### config.mk
export PLATFORM = asap7
export DESIGN_NAME = jesd204b_cgs_ctrl
export DESIGN_NICKNAME = d
export VERILOG_FILES = /design/src/rtl/jesd204b_cgs_ctrl.sv
export SDC_FILE = /design/constraint.sdc
export NUM_CORES = 1
export LEC_CHECK = 0
export BUFFER_PORTS_ARGS = -buffer_cell BUFx2_ASAP7_75t_R
export CELL_PAD_IN_SITES_DETAIL_PLACEMENT = 1
export CELL_PAD_IN_SITES_GLOBAL_PLACEMENT = 1
export CORE_ASPECT_RATIO = 0.6
export CORE_MARGIN = 0.75
export CORE_UTILIZATION = 43
export CORNER = WC
export CTS_BUF_LIST = BUFx4_ASAP7_75t_R
export DETAILED_ROUTE_END_ITERATION = 6
export PLACE_DENSITY = 0.86
export SLEW_MARGIN = 20
export SYNTH_ARGS = -nofsm -noshare
export SYNTH_HDL_FRONTEND = slang
export SYNTH_SLANG_ARGS = --single-unit
export TNS_END_PERCENT = 5
### constraint.sdc
# times in ps, capacitances in fF
create_clock -name clk -period 440 [get_ports clk]
set_input_delay 66 -clock clk [delete_from_list [all_inputs] [get_ports clk]]
set_output_delay 66 -clock clk [all_outputs]
set_load 1 [all_outputs]
### src/rtl/jesd204b_cgs_ctrl.sv
// JESD204B receiver code-group synchronization controller (CS_INIT/CS_CHECK/CS_DATA).
// Optional macro JESD_CGS_ERR_REPORT_EN adds 2-cycle SYNC~ error-report pulses in CS_DATA.
module jesd204b_cgs_ctrl #(
    parameter int K_CNT_MAX = 4,
    parameter int ERR_MAX   = 3
) (
    input  logic       clk,
    input  logic       rst_n,
    input  logic       dec_valid,
    input  logic [7:0] dec_data,
    input  logic       dec_is_k,
    input  logic       dec_disp_err,
    input  logic       dec_nit_err,
    input  logic       err_clr,
    output logic       sync_n,
    output logic [1:0] cgs_state,
    output logic       cgs_done,
    output logic [7:0] err_cnt
);

    localparam int KW = $clog2(K_CNT_MAX + 1);
    localparam int IW = $clog2(ERR_MAX + 1);
    localparam logic [KW-1:0] K_LIM = KW'(K_CNT_MAX);
    localparam logic [IW-1:0] I_LIM = IW'(ERR_MAX);

    typedef enum logic [1:0] {
        CS_INIT    = 2'b00,
        CS_CHECK   = 2'b01,
        CS_DATA    = 2'b10,
        CS_ILLEGAL = 2'b11
    } cgs_state_t;

    cgs_state_t    state_r, state_nxt_s;
    logic [KW-1:0] kcnt_r, kcnt_nxt_s, kcnt_inc_s;
    logic [IW-1:0] icnt_r, icnt_nxt_s, icnt_inc_s;
    logic [7:0]    err_cnt_r, err_cnt_nxt_s;
    logic          sync_n_r, sync_n_nxt_s;
    logic          cgs_done_r, cgs_done_nxt_s;
    logic          bad_s, is_k_s, resync_s;

    assign bad_s      = dec_valid & (dec_disp_err | dec_nit_err);
    assign is_k_s     = dec_valid & ~bad_s & dec_is_k & (dec_data == 8'hBC);
    assign kcnt_inc_s = kcnt_r + KW'(1);
    assign icnt_inc_s = icnt_r + IW'(1);

    // Next-state, run counters and saturating error counter
    always_comb begin
        state_nxt_s   = state_r;
        kcnt_nxt_s    = kcnt_r;
        icnt_nxt_s    = icnt_r;
        resync_s      = 1'b0;
        err_cnt_nxt_s = err_cnt_r;

        if (err_clr) begin
            err_cnt_nxt_s = bad_s ? 8'd1 : 8'd0;
        end else if (bad_s && (err_cnt_r != 8'hFF)) begin
            err_cnt_nxt_s = err_cnt_r + 8'd1;
        end else begin
            err_cnt_nxt_s = err_cnt_r;
        end

        case (state_r)
            CS_INIT: begin
                if (dec_valid) begin
                    if (is_k_s) begin
                        if (kcnt_inc_s == K_LIM) begin
                            state_nxt_s = CS_CHECK;
                            kcnt_nxt_s  = '0;
                        end else begin
                            kcnt_nxt_s = kcnt_inc_s;
                        end
                    end else begin
                        kcnt_nxt_s = '0;
                    end
                end else begin
                    kcnt_nxt_s = kcnt_r;
                end
            end
            CS_CHECK, CS_DATA: begin
                if (dec_valid) begin
                    if (bad_s) begin
                        if (icnt_inc_s == I_LIM) begin
                            state_nxt_s = CS_INIT;
                            icnt_nxt_s  = '0;
                            kcnt_nxt_s  = '0;
                            resync_s    = 1'b1;
                        end else begin
                            icnt_nxt_s = icnt_inc_s;
                        end
                    end else begin
                        icnt_nxt_s = '0;
                        if ((state_r == CS_CHECK) && !is_k_s) begin
                            state_nxt_s = CS_DATA;
                        end else begin
                            state_nxt_s = state_r;
                        end
                    end
                end else begin
                    icnt_nxt_s = icnt_r;
                end
            end
            default: begin
                state_nxt_s = CS_INIT;
                kcnt_nxt_s  = '0;
                icnt_nxt_s  = '0;
            end
        endcase
    end

`ifdef JESD_CGS_ERR_REPORT_EN
    logic [1:0] pcnt_r, pcnt_nxt_s;

    // Error-report pulse window: reloads on each non-fatal CS_DATA error, cleared by resync
    always_comb begin
        pcnt_nxt_s = pcnt_r;
        if (resync_s) begin
            pcnt_nxt_s = 2'd0;
        end else if ((state_r == CS_DATA) && bad_s) begin
            pcnt_nxt_s = 2'd2;
        end else if (pcnt_r != 2'd0) begin
            pcnt_nxt_s = pcnt_r - 2'd1;
        end else begin
            pcnt_nxt_s = 2'd0;
        end
        sync_n_nxt_s   = (state_nxt_s != CS_INIT) && (pcnt_nxt_s == 2'd0);
        cgs_done_nxt_s = (state_nxt_s == CS_DATA);
    end

    // Pulse window register
    always_ff @(posedge clk or negedge rst_n) begin
        if (!rst_n) begin
            pcnt_r <= 2'd0;
        end else begin
            pcnt_r <= pcnt_nxt_s;
        end
    end
`else
    // Output decode from the next state so the outputs are registered alongside it
    always_comb begin
        sync_n_nxt_s   = (state_nxt_s != CS_INIT);
        cgs_done_nxt_s = (state_nxt_s == CS_DATA);
    end
`endif

    // State, counters and registered outputs
    always_ff @(posedge clk or negedge rst_n) begin
        if (!rst_n) begin
            state_r    <= CS_INIT;
            kcnt_r     <= '0;
            icnt_r     <= '0;
            err_cnt_r  <= 8'd0;
            sync_n_r   <= 1'b0;
            cgs_done_r <= 1'b0;
        end else begin
            state_r    <= state_nxt_s;
            kcnt_r     <= kcnt_nxt_s;
            icnt_r     <= icnt_nxt_s;
            err_cnt_r  <= err_cnt_nxt_s;
            sync_n_r   <= sync_n_nxt_s;
            cgs_done_r <= cgs_done_nxt_s;
        end
    end

    assign cgs_state = state_r;
    assign sync_n    = sync_n_r;
    assign cgs_done  = cgs_done_r;
    assign err_cnt   = err_cnt_r;

endmodule
### asap7_excerpts/config.mk
# Some lines of asap7/config.mk
# The design's config.mk overrides what is set with ?=.
export DONT_USE_CELLS          = *x1p*_ASAP7* *xp*_ASAP7*
export DONT_USE_CELLS          += SDF* ICG*
export PLACE_DENSITY ?= 0.60
export MIN_ROUTING_LAYER       ?= M2
export MIN_CLK_ROUTING_LAYER   ?= M4
export MAX_ROUTING_LAYER       ?= M7
### asap7_excerpts/tech.lef
# Some lines of asap7/lef/asap7_tech_1x_201209.lef
LAYER M2
  TYPE ROUTING ;
  DIRECTION HORIZONTAL ;
  WIDTH 0.018 ;
  PITCH 0.045 0.036 ;
END M2
LAYER M3
  TYPE ROUTING ;
  DIRECTION VERTICAL ;
  PITCH 0.036 ;
  WIDTH 0.018 ;
END M3
LAYER M4
  TYPE ROUTING ;
  DIRECTION HORIZONTAL ;
  PITCH 0.048 ;
  WIDTH 0.024 ;
END M4
LAYER M5
  TYPE ROUTING ;
  DIRECTION VERTICAL ;
  PITCH 0.048 ;
  WIDTH 0.024 ;
END M5
LAYER M6
  TYPE ROUTING ;
  DIRECTION HORIZONTAL ;
  PITCH 0.064 ;
  WIDTH 0.032 ;
END M6
LAYER M7
  TYPE ROUTING ;
  DIRECTION VERTICAL ;
  PITCH 0.064 ;
  WIDTH 0.032 ;
  TYPE ROUTING ;
  DIRECTION VERTICAL ;
END M7
# Some lines of asap7/lef/asap7sc7p5t_28_R_1x_220121a.lef
SITE asap7sc7p5t
  CLASS CORE ;
  SIZE 0.054 BY 0.270 ;
END asap7sc7p5t
### asap7_excerpts/setRC.tcl
# Some lines of asap7/setRC.tcl
# Resistance in kohm and capacitance in fF, per um of wire. Final timing uses extracted values instead.
set_layer_rc -layer M2 -resistance 4.62311E-02 -capacitance 1.84542E-01
set_layer_rc -layer M3 -resistance 3.63251E-02 -capacitance 1.53955E-01
set_layer_rc -layer M4 -resistance 2.03083E-02 -capacitance 1.89434E-01
set_layer_rc -layer M5 -resistance 1.93005E-02 -capacitance 1.71593E-01
set_layer_rc -layer M6 -resistance 1.18619E-02 -capacitance 1.76146E-01
set_layer_rc -layer M7 -resistance 1.25311E-02 -capacitance 1.47030E-01
set_wire_rc -signal -resistance 3.23151E-02 -capacitance 1.73323E-01
set_wire_rc -clock -resistance 5.13971E-02 -capacitance 1.44549E-01
### asap7_excerpts/cells.lib
/* Parts of the Liberty data used for synthesis and timing (excerpt, values as in the source). It
   holds, for a selection of cell families, the type with the most instances after synthesis of run
   1. It also covers part of the worst setup path after layout of run 1. Some of that path's arcs
   have their delay table, in full. The other tables are samples, cut to their first index points.
   Units and nominal conditions, the same in each file, are given once. Everything else is left out.
   */
/* asap7/lib/NLDM/asap7sc7p5t_INVBUF_RVT_SS_nldm_220122.lib.gz */
library (asap7sc7p5t_INVBUF_RVT_SS_nldm_211120) {
  delay_model : table_lookup;
  capacitive_load_unit (1,ff);
  leakage_power_unit : "1pW";
  time_unit : "1ps";
  voltage_unit : "1V";
  nom_temperature : 100;
  nom_voltage : 0.63;
  operating_conditions (PVT_0P63V_100C) {
    process : 1;
    temperature : 100;
    voltage : 0.63;
  }
  power_lut_template (power_template_7x7_x1) {
    variable_1 : input_transition_time;
    variable_2 : total_output_net_capacitance;
  }
  cell (INVx1_ASAP7_75t_R) {
    area : 0.04374;
    leakage_power () {
      value : 707.158;
    }
    pin (Y) {
      direction : output;
      function : "!A";
      internal_power () {
        related_pin : "A";
        rise_power (power_template_7x7_x1) {
          index_1 ("5, 10");
          index_2 ("0.72, 1.44, 2.88");
          values ( \
            "0.0958784, 0.0973585, 0.0984107", \
            "0.0931376, 0.0952473, 0.0964876" \
          );
        }
      }
    }
    pin (A) {
      direction : input;
      capacitance : 0.578766;
    }
  }
}
/* asap7/lib/NLDM/asap7sc7p5t_OA_RVT_SS_nldm_211120.lib.gz */
library (asap7sc7p5t_OA_RVT_SS_nldm_211120) {
  cell (OA21x2_ASAP7_75t_R) {
    area : 0.10206;
    leakage_power () {
      value : 2495.68;
    }
    pin (Y) {
      direction : output;
      function : "(A1 * B) + (A2 * B)";
    }
    pin (A1) {
      direction : input;
      capacitance : 0.513005;
    }
    pin (A2) {
      direction : input;
      capacitance : 0.542924;
    }
    pin (B) {
      direction : input;
      capacitance : 0.531608;
    }
  }
}
/* asap7/lib/NLDM/asap7sc7p5t_SEQ_RVT_SS_nldm_220123.lib */
library (asap7sc7p5t_SEQ_RVT_SS_nldm_220123) {
  power_lut_template (passive_power_template_7x1) {
    variable_1 : input_transition_time;
  }
  cell (DFFASRHQNx1_ASAP7_75t_R) {
    area : 0.37908;
    leakage_power () {
      value : 4004.39;
    }
    pin (QN) {
      direction : output;
      function : "IQN";
    }
    pin (CLK) {
      direction : input;
      capacitance : 0.433982;
      internal_power () {
        when : "(!D * !RESETN * !SETN * !QN)";
        rise_power (passive_power_template_7x1) {
          index_1 ("5, 10, 20");
          values ( \
            "0.212268, 0.210696, 0.208206" \
          );
        }
      }
    }
    pin (D) {
      direction : input;
      capacitance : 0.527811;
    }
    pin (RESETN) {
      direction : input;
      capacitance : 0.704025;
    }
    pin (SETN) {
      direction : input;
      capacitance : 1.02641;
    }
    ff (IQN,IQNN) {
      clear : "!SETN";
      clocked_on : "CLK";
      next_state : "!D";
      preset : "!RESETN";
    }
  }
}
/* asap7/lib/NLDM/asap7sc7p5t_SIMPLE_RVT_SS_nldm_211120.lib.gz */
library (asap7sc7p5t_SIMPLE_RVT_SS_nldm_211120) {
  lu_table_template (delay_template_7x7_x1) {
    variable_1 : input_net_transition;
    variable_2 : total_output_net_capacitance;
  }
  cell (AND3x1_ASAP7_75t_R) {
    area : 0.08748;
    leakage_power () {
      value : 1507.8;
    }
    pin (Y) {
      direction : output;
      function : "(A * B * C)";
    }
    pin (A) {
      direction : input;
      capacitance : 0.548668;
    }
    pin (B) {
      direction : input;
      capacitance : 0.511133;
    }
    pin (C) {
      direction : input;
      capacitance : 0.510343;
    }
  }
  cell (NOR2x2_ASAP7_75t_R) {
    area : 0.1458;
    pin (Y) {
      direction : output;
      function : "(!A * !B)";
      timing () {
        related_pin : "A";
        timing_sense : negative_unate;
        timing_type : combinational;
        cell_rise (delay_template_7x7_x1) {
          index_1 ("5, 10, 20, 40, 80, 160, 320");
          index_2 ("1.44, 2.88, 5.76, 11.52, 23.04, 46.08, 92.16");
          values ( \
            "13.8125, 18.4854, 27.7118, 46.0652, 82.7223, 156.005, 302.514", \
            "15.4182, 20.1236, 29.3845, 47.7705, 84.4454, 157.737, 304.25", \
            "18.1916, 22.9273, 32.2233, 50.6176, 87.362, 160.612, 307.13", \
            "21.93, 27.5243, 37.4009, 55.7783, 92.4394, 165.945, 312.416", \
            "26.4577, 33.5723, 45.5612, 66.0357, 102.86, 176.222, 322.419", \
            "30.943, 40.4362, 55.9576, 81.1861, 122.579, 196.079, 342.571", \
            "34.2007, 47.1207, 68.312, 101.041, 152.147, 235.836, 381.872" \
          );
        }
      }
    }
    pin (A) {
      direction : input;
      capacitance : 1.81013;
    }
    pin (B) {
      direction : input;
      capacitance : 1.92722;
    }
  }
  cell (OR4x1_ASAP7_75t_R) {
    area : 0.10206;
    pin (Y) {
      direction : output;
      function : "(A) + (B) + (C) + (D)";
      timing () {
        related_pin : "D";
        timing_sense : positive_unate;
        timing_type : combinational;
        cell_rise (delay_template_7x7_x1) {
          index_1 ("5, 10, 20, 40, 80, 160, 320");
          index_2 ("0.72, 1.44, 2.88, 5.76, 11.52, 23.04, 46.08");
          values ( \
            "21.061, 26.1238, 35.7018, 54.3779, 91.3547, 165.04, 312.246", \
            "22.95, 27.9731, 37.5911, 56.26, 93.2058, 166.931, 314.171", \
            "26.5799, 31.5864, 41.1741, 59.8793, 96.8759, 170.582, 317.799", \
            "32.9523, 38.0242, 47.602, 66.2856, 103.291, 177.003, 324.225", \
            "41.9058, 47.0199, 56.6244, 75.3798, 112.442, 186.158, 333.374", \
            "54.1391, 59.4139, 68.9977, 87.798, 124.925, 198.733, 346.002", \
            "70.0221, 75.8093, 85.6691, 104.406, 141.538, 215.376, 362.825" \
          );
        }
      }
    }
    pin (A) {
      direction : input;
      capacitance : 0.553988;
    }
    pin (B) {
      direction : input;
      capacitance : 0.50988;
    }
    pin (C) {
      direction : input;
      capacitance : 0.505853;
    }
    pin (D) {
      direction : input;
      capacitance : 0.524946;
    }
  }
}
# Yosys cells after proc, flatten, opt, wreduce, memory -nomap -nowiden
# Cells that the tools add are included.
# W data, S select, Z words.
[word_totals]
reg_bits = 17
in_bits = 15
out_inout_bits = 12
elab_cells = 58
[classes]
add_sub_neg = 3
n_eq_ne = 11
mux = 22
bitwise = 7
reduce_logical = 9
[ops]
columns = ["operator", "n"]
rows = [
  ["$mux W2", 10],
  ["$mux W3", 6],
  ["$mux W8", 2],
  ["$add A8 B1 Y8 const B", 1],
  ["$eq A8 B8 Y1 const B", 1],
  ["$ne A2 B2 Y1 const B", 4],
  ["$ne A8 B8 Y1 const B", 1],
  ["$pmux W2 S2", 2],
  ["$eq A2 B2 Y1 const B", 3],
  ["$pmux W3 S2", 1],
  ["$and A1 B1 Y1", 4],
  ["$reduce_and A4 Y1", 1],
  ["$reduce_bool A2 Y1", 2],
  ["$add A3 B1 Y3 const B", 1],
  ["$eq A3 B3 Y1 const B", 1],
  ["$add A2 B1 Y2 const B", 1],
  ["$eq A2 B1 Y1 const B", 1],
  ["$logic_and A1 B1 Y1", 2],
  ["$logic_not A2 Y1", 1],
  ["$not A1 Y1", 2],
  ["$reduce_and A2 Y1", 1],
  ["$reduce_or A2 Y1", 1],
  ["$logic_not A1 Y1", 1],
  ["$mux W1", 1],
  ["$or A1 B1 Y1", 1],
]

# Longest topological paths before layout
# Gate-level depths: netlist of run 1.
[depth]
word_depth = 13
depth_mapped = 7
depth_no_buf = 5

# Least setup slack after synthesis of run 1
# No wires, ideal clock.
[synth_timing]
path_type = "register to register"
start = "register err_cnt_r[0], in the netlist err_cnt[0]"
end = "register err_cnt_r[5], in the netlist err_cnt[5]"
setup_time_ps = 34.0
arrival_time_ps = 332.1
required_time_ps = 406.0
slack_ps = 73.9
stages_incl_launch_ff = 6
n_path_buf = 0
period_less_slack_ps = 366.1
cell_sequence = "DFFASRHQNx1 OR4x2 NOR2x2 OR4x1 XNOR2x1 AND2x2"
[synth_between]
elab_chain_cells = 3
word_cells_on_any_way = 6
classes_between = "1 x add/sub; 1 x eq/ne; 2 x mux; 2 x reduce/logical"
[synth_lines]
columns = ["element", "line_no", "text"]
rows = [
  ["start, declared", "36", "logic [7:0] err_cnt_r, err_cnt_nxt_s;"],
  ["start signal, assigned", "158", "err_cnt_r <= err_cnt_nxt_s;"],
  ["$add A8 B1 Y8 or $ne A8 B8 Y1 (tied branches)", "57, 56", ""],
  ["$mux W8 or $logic_and A1 B1 Y1 (tied branches)", "56", "end else if (bad_s && (err_cnt_r != 8'hFF)) begin"],
  ["$mux W8 or $reduce_bool A2 Y1 (tied branches)", "-", ""],
]
# Several ways; a longest one is shown, not always the timed one. The select of a mux whose other input is x is not followed.
# A chain may end at the register's enable or synchronous reset.

# Worst setup path in the final report of run 1
[layout_timing]
start = "register err_cnt_r[1], in the netlist err_cnt[1]"
end = "register err_cnt_r[5], in the netlist err_cnt[5]"
# Same word-level chain as after synthesis.

# The excerpt's cells in the synthesized netlist of run 1
[synth_cell_usage]
columns = ["cell_type", "n", "area_um2"]
rows = [
  ["INVx1", 19, 0.831],
  ["DFFASRHQNx1", 16, 6.065],
  ["AND3x1", 8, 0.700],
  ["OA21x2", 5, 0.510],
  ["OR4x1", 5, 0.510],
  ["NOR2x2", 1, 0.146],
  ["other types (23)", 50, 5.278],
  ["total", 104, 14.041],
]

# Cell delays on the worst setup path of the routed design of run 1
# Extracted parasitics: loads include the wires, and delays are computed at the effective capacitance, not at the whole load.
[layout_launch]
path_type = "register to register"
launch_clock_arrival_ps = 71.2
[layout_path_arcs]
columns = ["cell_type", "arc", "edges", "input_wire_delay_ps", "input_slew_ps", "load_fF", "cell_delay_ps", "t_out_ps"]
rows = [
  ["DFFASRHQNx1", "CLK to QN", "rise to fall", 0.0, 28.7, 3.81, 118.7, 189.9],
  ["OR4x2", "A to Y", "fall to fall", 0.7, 71.1, 3.84, 90.1, 280.7],
  ["NOR2x2", "A to Y", "fall to rise", 0.6, 42.1, 3.74, 30.6, 311.9],
  ["OR4x1", "D to Y", "rise to rise", 0.2, 39.1, 2.15, 42.4, 354.5],
  ["XNOR2x1", "B to Y", "rise to rise", 0.1, 37.8, 0.53, 35.2, 389.7],
  ["AND2x2", "B to Y", "rise to rise", 0.0, 25.1, 0.70, 31.5, 421.3],
]
[layout_path_end]
arrival_time_ps = 421.4
required_time_ps = 486.0
slack_ps = 64.6

==> results.yml, run 1 <==
grt:
  grt_pass1_vias: 1071
  grt_first_pass_wirelength_um: 495
  grt_start_max_net_pins: 17
  grt-ovfl-total: 0
  track_usage_pct: 7.54
power_and_ir_drop:
  irDropWorstVdd_v: 0.00125
  power.density_mw_per_mm2: 2870
  p_leak_nw: 194
die:
  coreArea_sq_um: 31.7
  start_util_pct: 44.3
  io_pins: 27
  die_area_sq_um: 52.6
  dieWidth_um: 8.88
  num_rows: 16
  die_h_um: 5.93
placement:
  place.gp.congestion: 0.511
  hpwl_um: 236
  port_buffers: 26
  post_dp_cell_area_sq_um: 17.1
critical_path:
  worstPathCellList: "OR4x2, NOR2x2, OR4x1, XNOR2x1, AND2x2"
  r2r-start: "err_cnt[1]"
  worstSetupPathType: "reg -> reg"
  cp-start-kind: "flip-flop"
  worstPathMaxFanout: 6
  crit_family: "simple AND/OR/NAND/NOR gates"
  rrSetupSlack_ps: 65
  crit_required_ps: 486
  cpPeakStageDelay_ps: 119
  r2r.worst_path.cells: 5
  cp_data_arrival_time_ps: 421
  cpMaxStageDelayCell: "DFFASRHQNx1"
  r2r-end: "err_cnt[5]"
  endpoint_kind: "flip-flop"
  cp.buffers_inverters: 0
status:
  status: "completed"
detailed_routing:
  routed_wl_um: 311
  wl_per_cell_um: 1.74
  ant_nets: 0
  m4_length_um: 23
  firstDrtPassIters: 2
  wl_m2_um: 134
  drc_errors: 0
  via_count: 1151
  wl_m3_um: 139
  via_per_inst: 6.43
  drt_iter0_drc: 20
synth:
  ys_warn_count: 1
  synthesis.area_sq_um: 14.0
  synthCells: 104
  synthFlopType: "DFFASRHQNx1"
  synthArstFlopShare_pct: 100
  ys_types: 29
  yosys_register_bits: 16
  synth.yosys.seq_area_share_pct: 43.2
  syn_avg_cell_area_sq_um: 0.135
final_layout:
  layout_commonest_cell: "BUFx2"
  syn_to_final_growth_pct: 24.5
  final_cell_mix: "BUFx2, INVx1, DFFASRHQNx1, TIEHIx1, AND3x1"
  drive_above_1_share_pct: 34.0
  final_cell_area_sq_um: 17.5
  diodes: 0
  layout.nets: 163
timing:
  setup_viol_count_final: 0
  finalHoldViolations: 0
  tightest_slew_ps: 125
  period_needed_ps: 375
  finalSetupTns_ps: 0
  period_share_pct: 85.3
  rsz0062_at_grt: "false"
  fmaxAchievable_mhz: 2660
  finClkSkew_ps: 4.65
  max_slew_margin_pct: 60.9
  finalMaxSlewViolations: 0
clock_network:
  ctsResizeCount: 0
  hold_buffers: 0
  clockRootBuffer: "BUFx4"
  path_clk_slew_ps: 31
  cts_tree: "built"
  h-tree-depth: 1
  numCtsBuffers: 3
  post-cts-setup-buffers: 0
  numClockSinks: 16
  clk_path_buf_depth: 2
  clock_latency_ps: 73
job:
  maxCapViolCount: 0
worst_hold_path:
  hold_path.class: "in -> async"
==> report_power, final <==
group	internal (mW)	switching (mW)	leakage (nW)	total, mW
clock	0.0101	0.0110	5.66	0.0211
combinational	0.00363	0.00517	158	0.00896
sequential	0.0196	0.000498	29.6	0.0201
==> area by class of cell <==
class / count / area [sq um]
well taps: 32 / 0.933
tie cells: 16 / 0.700
fillers: 251 / 14.2
repair buffers: 27 / 1.97
multi-input cells: 65 / 6.62
clock inverters: 1 / 0.0583
inverters: 19 / 0.831
flip-flops and latches: 16 / 6.07
clock buffers: 3 / 0.306
==> state kept, by name, summed over array words and instances, names as in the netlist <==
signal     cells
cgs_done       1
cgs_state      1
err_cnt        8
icnt_r         2
kcnt_r         3
sync_n         1
==> layer usage <==
layer	track usage [%]	vias up	part of all wire (%)
M1	-	426	-
M2	18.2	643	43
M3	14.0	59	45
M4	3.01	23	7.4
M5	1.81	0	3.9
M6	0	0	0
M7	0	-	0
==> synthesized netlist by cell type, drive strengths merged, types with 2 or more instances <==
master | instances | area (sq um)
AND4 | 5 | 0.510
BUF | 3 | 0.481
NOR2 | 3 | 0.321
AND3 | 9 | 0.802
AO21 | 8 | 0.744
AND2 | 4 | 0.350
DFFASRHQN | 16 | 6.07
AND5 | 2 | 0.233
OR2 | 2 | 0.262
OA21 | 5 | 0.510
NAND2 | 5 | 0.437
OR4 | 6 | 0.627
INV | 19 | 0.831
OR3 | 5 | 0.437
AOI21 | 3 | 0.350
OAI21 | 3 | 0.350
==> per-stage QoR <==
stage / std cells / power, mW / utilization, % / hold slack [ps] / setup WS (ps)
detailed placement: 175 / 0.0295 / 54.0 / 86.9 / 65.8
global route: 179 / 0.0524 / 55.1 / 2.83 / 56.3
global placement: 175 / 0.0293 / 54.0 / 86.3 / 71.5
CTS: 179 / 0.0503 / 55.1 / 1.91 / 64.8
floorplan: 119 / 0.0264 / - / 37.8 / 73.9
finish: 179 / 0.0502 / 55.1 / 0.679 / 64.6
==> worst reg2reg max path, stage delays in order (launching register included) <==
cell and delay [ps]:
DFFASRHQNx1 119, OR4x2 91, NOR2x2 31, OR4x1 43, XNOR2x1 35, AND2x2 32
==> worst max path at each step <==
stage / startpoint / end / slack [ps] / cells past startpoint
6_report: err_cnt[1] / err_cnt[5] / 65 / 5
5_1_grt: err_cnt[1] / err_cnt[7] / 56 / 4
4_1_cts: err_cnt[1] / err_cnt[5] / 65 / 5
3_5_place_dp: err_cnt[1] / err_cnt[5] / 66 / 5
3_3_place_gp: err_cnt[1] / err_cnt[5] / 71 / 5
2_1_floorplan: err_cnt[0] / err_cnt[5] / 74 / 5
==> logic make-up (layout without fill, tap and decap cells) <==
kind of cell / Yosys count / in the layout / synth area share (%)
compound gates: 21 / 21 / 15.8
xor+xnor: 1 / 1 / 1.25
fa+ha+maj: 1 / 1 / 0.935
buf+inv: 22 / 50 / 9.35
flops: 16 / 16 / 43.2
other cells: 1 / 16 / 0.312
simple gates: 42 / 42 / 29.2
Power figures use the tool's default switching activity.
==> run 2, diff against run 1 <==
--- a/config.mk
+++ b/config.mk
@@ -5,16 +5,17 @@
 export SDC_FILE = /design/constraint.sdc
 export NUM_CORES = 1
 export LEC_CHECK = 0
+export ABC_AREA = 1
 export BUFFER_PORTS_ARGS = -buffer_cell BUFx2_ASAP7_75t_R
 export CELL_PAD_IN_SITES_DETAIL_PLACEMENT = 1
 export CELL_PAD_IN_SITES_GLOBAL_PLACEMENT = 1
 export CORE_ASPECT_RATIO = 0.6
 export CORE_MARGIN = 0.75
-export CORE_UTILIZATION = 43
+export CORE_UTILIZATION = 45
 export CORNER = WC
 export CTS_BUF_LIST = BUFx4_ASAP7_75t_R
 export DETAILED_ROUTE_END_ITERATION = 6
-export PLACE_DENSITY = 0.86
+export PLACE_DENSITY = 0.91
 export SLEW_MARGIN = 20
 export SYNTH_ARGS = -nofsm -noshare
 export SYNTH_HDL_FRONTEND = slang
==> run 2 against run 1 <==
Compared with the run above:
- sequential share of layout area shrank 5.6 points
- core utilization increased by 1.8 points
- the run now ends with hold timing unresolved
- critical path depth is 1 higher
- clock power about the same
- synthesized cell count rose by 22%
- hold slack got worse by 0.97 ps
- cell count rose by 13%
- largest power group is now sequential cells
==> results.yml, run 2 <==
critical_path:
  cpMaxStageDelayCell: "DFFASRHQNx1"
  cp.buffers_inverters: 0
  endpoint_kind: "flip-flop"
  worstPathMaxFanout: 7
  crit_top_cell: "OAI21x1"
  cp-start-kind: "flip-flop"
  cpPeakStageDelay_ps: 133
  cp_data_arrival_time_ps: 447
  worstSetupPathType: "reg -> reg"
  crit_family: "flip-flops"
  crit_required_ps: 479
  worstPathCellList: "NOR3x2, NAND3x2, NOR3x1, AOI21x1, OAI21x1, OAI21x1"
synth:
  ys_warn_count: 1
  synthFlopType: "DFFASRHQNx1"
  synth_area_leaders: "DFFASRHQNx1, OAI21x1, NOR2x1, AOI21x1, INVx1"
  yosys_register_bits: 16
  synth.yosys.seq_area_share_pct: 35.0
  synth_top_area_cell: "DFFASRHQNx1"
  synthCells: 127
  yosysMostFrequentCell: "OAI21x1"
  syn_avg_cell_area_sq_um: 0.137
  synthArstFlopShare_pct: 100
  ys_types: 27
  synthesis.area_sq_um: 17.3
  ys_top_cells_by_count: "OAI21x1, DFFASRHQNx1, INVx1, NOR2x1"
  netlist.area_leader.share_pct: 35.0
final_layout:
  layout.nets: 184
  layout_commonest_cell: "BUFx2"
  drive_above_1_share_pct: 36.3
  diodes: 0
  final_util_pct: 56.9
  final_cell_mix: "BUFx2, OAI21x1, INVx1, DFFASRHQNx1, TIEHIx1"
  syn_to_final_growth_pct: 20.4
  largest_reg_flops: 8
status:
  status: "finished, violations left"
  violations: "hold timing"
job:
  maxCapViolCount: 0
grt:
  grt_pass1_vias: 1221
  grt_start_max_net_pins: 17
  track_usage_pct: 7.48
  grt_first_pass_wirelength_um: 562
  grt-ovfl-total: 0
detailed_routing:
  via_per_inst: 6.06
  drt_iter0_drc: 13
  via_count: 1225
  drc_errors: 0
  routed_wl_um: 319
  firstDrtPassIters: 5
  ant_nets: 0
  wl_per_cell_um: 1.58
die:
  die_h_um: 6.31
  dieWidth_um: 9.51
  io_pins: 27
  num_rows: 17
  coreArea_sq_um: 36.7
  start_util_pct: 47.3
  die_area_sq_um: 60.0
clock_network:
  numCtsBuffers: 3
  cts_tree: "built"
  h-tree-depth: 1
  numClockSinks: 16
  clockRootBuffer: "BUFx4"
  path_clk_slew_ps: 30
  clk_path_buf_depth: 2
  clock_latency_ps: 72
timing:
  period_share_pct: 92.7
  max_slew_margin_pct: 59.6
  whs_ps: -0.292
  fmaxAchievable_mhz: 2450
  setup_viol_count_final: 0
  finClkSkew_ps: 4.00
  period_needed_ps: 408
  rsz0062_at_grt: "false"
  finalMaxSlewViolations: 0
  finalHoldViolations: 1
  tightest_slew_ps: 129
  finalSetupTns_ps: 0
power_and_ir_drop:
  p_leak_nw: 227
  p_sw_share_pct: 37.5
  p_clk_share_pct: 34.9
  power_frac_comb_pct: 25.6
  power.total_mw: 0.0597
  internal-power_mw: 0.0371
  seq_power_share_pct: 39.5
  power.density_mw_per_mm2: 2860
  p_sw_mw: 0.0224
  irDropWorstVdd_v: 0.000973
placement:
  place.gp.congestion: 0.507
  hpwl_um: 272
  port_buffers: 26
worst_hold_path:
  hold_path.class: "in -> async"
==> run 2: final cells by class <==
class / count / area (sq um)
Tie cell: 16 / 0.700
Multi-Input combinational cell: 82 / 9.67
Tap cell: 34 / 0.991
Clock buffer: 3 / 0.306
Fill cell: 274 / 15.8
Sequential cell: 16 / 6.07
Timing Repair Buffer: 27 / 1.98
Inverter: 23 / 1.11
Clock inverter: 1 / 0.0583
==> run 2: cell families after synthesis <==
family	after synthesis	synth area share [%]
buf+inv	28	9.00
flops	16	35.0
simple gates	42	29.2
compound gates	38	24.7
xor+xnor	2	1.85
other cells	1	0.252
==> run 2: worst register-to-register path, stage delays in order, from the launching register on <==
cell	delay [ps]
DFFASRHQNx1	133
NOR3x2	49
NAND3x2	37
NOR3x1	31
AOI21x1	70
OAI21x1	36
OAI21x1	18
==> run 2: path summary, 6_finish.rpt <==
check | from | end | slack [ps] | depth (start not counted)
hold / removal | rst_n | err_cnt[2] | -0.3 | 1
max in group asynchronous | rst_n | err_cnt[4] | 409 | 1
setup reg to reg | err_cnt[1] | err_cnt[6] | 32 | 6
setup / recovery | err_cnt[1] | err_cnt[6] | 32 | 6
min in group clk | err_clr | err_cnt[1] | 52 | 3
hold reg to reg | kcnt_r[2] | kcnt_r[2] | 84 | 1
==> run 2: metal layers <==
layer  GRT usage [%]  routed length, um  up-vias
M7                 0                  0        -
M4              2.77                 17       28
M3              13.9                152       52
M1                 -                  -      471
M6                 0                  0        0
M5              2.73                 15        0
M2              17.5                134      674
==> run 2: power by group through the flow <==
stage               Sequential, mW  Clock (mW)  Combinational (mW)
floorplan                   0.0236           0              0.0114
detailed placement          0.0246           0              0.0144
CTS                         0.0241      0.0210              0.0144
global placement            0.0246           0              0.0140
global route                0.0237      0.0224              0.0162
finish                      0.0236      0.0208              0.0153
==> run 2: through the flow <==
step	worst slack (ps)	std cells	area, sq um	hold WS [ps]
2_1_floorplan	68.2	142	18.0	37.8
3_3_place_gp	29.0	197	20.4	80.5
3_5_place_dp	16.6	197	20.4	85.8
4_1_cts	14.1	201	20.8	1.38
5_1_grt	14.2	202	20.9	1.10
6_report	32.1	202	20.9	-0.292
==> run 2: repair_timing <==
item,4_1_cts,5_1_grt
hold buffers,0,0
resized for setup,0,0
setup buffers,0,1
endpoints found under the setup margin,0,1
==> run 3, diff against run 2 <==
--- a/config.mk
+++ b/config.mk
@@ -15,6 +15,7 @@
 export CORNER = WC
 export CTS_BUF_LIST = BUFx4_ASAP7_75t_R
 export DETAILED_ROUTE_END_ITERATION = 6
+export HOLD_SLACK_MARGIN = 2.0
 export PLACE_DENSITY = 0.91
 export SLEW_MARGIN = 20
 export SYNTH_ARGS = -nofsm -noshare
==> run 3 against run 2 <==
Compared with the run above:
- the run now ends clean
- total power up 0.35%
- clock skew rose by 0.17 ps
- sequential cell count is the same
- clock power is essentially flat
- via count rose by 0.90%
- wire length did not move
- setup slack better by 0.52 ps
- count of clock-buffer cells in the layout did not move
- register-to-register slack is essentially flat
- maximum frequency grew 0.13%
- critical path type unchanged
- largest cell class unchanged
- largest power group unchanged
==> results.yml, run 3 (same netlist as run 2, synthesis figures left out) <==
worst_hold_path:
  hold_path.class: "in -> async"
detailed_routing:
  wl_m3_um: 150
  via_count: 1236
  drt_iter0_drc: 15
  wl_per_cell_um: 1.57
  routed_wl_um: 319
  topRoutingLayerUsed: "M5"
  firstDrtPassIters: 5
  via_per_inst: 6.09
  m4_length_um: 19
  wl_m2_um: 133
  ant_nets: 0
  drc_errors: 0
final_layout:
  largest_reg_flops: 8
  layout.nets: 185
  drive_above_1_share_pct: 36.7
  final_util_pct: 57.1
  final_cell_mix: "BUFx2, OAI21x1, INVx1, DFFASRHQNx1, TIEHIx1"
  diodes: 0
  layout_commonest_cell: "BUFx2"
  syn_to_final_growth_pct: 20.9
die:
  dieWidth_um: 9.51
  coreArea_sq_um: 36.7
  num_rows: 17
  io_pins: 27
  die_h_um: 6.31
  die_area_sq_um: 60.0
  start_util_pct: 47.3
critical_path:
  rrSetupSlack_ps: 33
  crit_top_cell: "OAI21x1"
  cpMaxStageDelayCell: "DFFASRHQNx1"
  startpoint: "err_cnt[1]"
  worstPathCellList: "NOR3x2, NAND3x2, NOR3x1, AOI21x1, OAI21x1, OAI21x1"
  endpoint_kind: "flip-flop"
  worstPathMaxFanout: 7
  r2r-start: "err_cnt[1]"
  worstSetupPathType: "reg -> reg"
  cpPeakStageDelay_ps: 133
  cp-start-kind: "flip-flop"
  crit_required_ps: 479
  cp_data_arrival_time_ps: 446
timing:
  fmaxAchievable_mhz: 2450
  period_share_pct: 92.6
  finalMaxSlewViolations: 0
  period_needed_ps: 407
  finalSetupTns_ps: 0
  tightest_slew_ps: 129
  setup_ws_ps: 32.6
  rsz0062_at_grt: "false"
  setup_viol_count_final: 0
  max_slew_margin_pct: 59.7
  finClkSkew_ps: 4.17
  finalHoldViolations: 0
clock_network:
  h-tree-depth: 1
  clock_latency_ps: 73
  clockRootBuffer: "BUFx4"
  numCtsBuffers: 3
  numClockSinks: 16
  path_clk_slew_ps: 30
  ctsResizeCount: 0
  cts_tree: "built"
  clk_path_buf_depth: 2
power_and_ir_drop:
  irDropWorstVdd_v: 0.000974
  power.density_mw_per_mm2: 2860
  p_leak_nw: 228
grt:
  grt_start_max_net_pins: 17
  grt_first_pass_wirelength_um: 562
  grt_pass1_vias: 1225
  track_usage_pct: 7.48
  grt-ovfl-total: 0
job:
  maxCapViolCount: 0
placement:
  hpwl_um: 272
  port_buffers: 26
  preCtsSetupSlack_ps: 16.6
  place.gp.congestion: 0.507
status:
  status: "completed"
[run 3: cell count changes in the layout (fill, tap and decap cells not counted), sizes merged]
cell,delta
BUF,+1
[run 3: routing by layer]
layer | vias up | track usage, %
M7 | - | 0
M6 | 0 | 0
M5 | 0 | 2.73
M4 | 27 | 2.77
M3 | 52 | 13.9
M2 | 684 | 17.5
M1 | 473 | -
[run 3: cell type report]
type | instances | area [sq um]
fillers | 275 | 15.7
multi-input cells | 82 | 9.67
tie cells | 16 | 0.700
clock inverters | 1 | 0.0583
repair buffers | 28 | 2.06
clock buffers | 3 | 0.306
flip-flops and latches | 16 | 6.07
inverters | 23 | 1.11
well taps | 34 | 0.991
[run 3: worst paths after layout]
check | end | cells past startpoint
setup / recovery | err_cnt[6] | 6
max in group asynchronous | err_cnt[4] | 2
setup reg to reg | err_cnt[6] | 6
hold reg to reg | kcnt_r[2] | 1
hold / removal | err_cnt[2] | 2
min in group clk | err_cnt[1] | 3
[run 3: metrics by stage]
stage                     instance area (sq um)  power [mW]  cells  hold slack, ps
after floorplan                            18.0      0.0351    142            37.8
after detailed placement                   20.4      0.0390    197            85.8
final                                      21.0      0.0600    203            21.3
after global placement                     20.4      0.0386    197            80.5
after global routing                       21.0      0.0625    203            24.2
after CTS                                  20.9      0.0596    202            23.8
[run 3: where the power goes]
part / leakage (nW) / switching (mW) / internal, mW
Clock: 5.66 / 0.0109 / 0.0101
Combinational: 193 / 0.00942 / 0.00581
Sequential: 29.9 / 0.00225 / 0.0213
Total: 228 / 0.0225 / 0.0372
[run 3: worst max-delay path: cells and delay by family (launching register included)]
family          cells  cell delay, ps
simple gates        3             115
flops               1             133
compound gates      3             123
[run 3: repair_timing]
| item | CTS | global route |
|---|---|---|
| hold buffers | 1 | 0 |
| endpoints found under the setup margin | 0 | 1 |
| hold endpoints to repair | 5 | 0 |
| setup buffers | 0 | 1 |
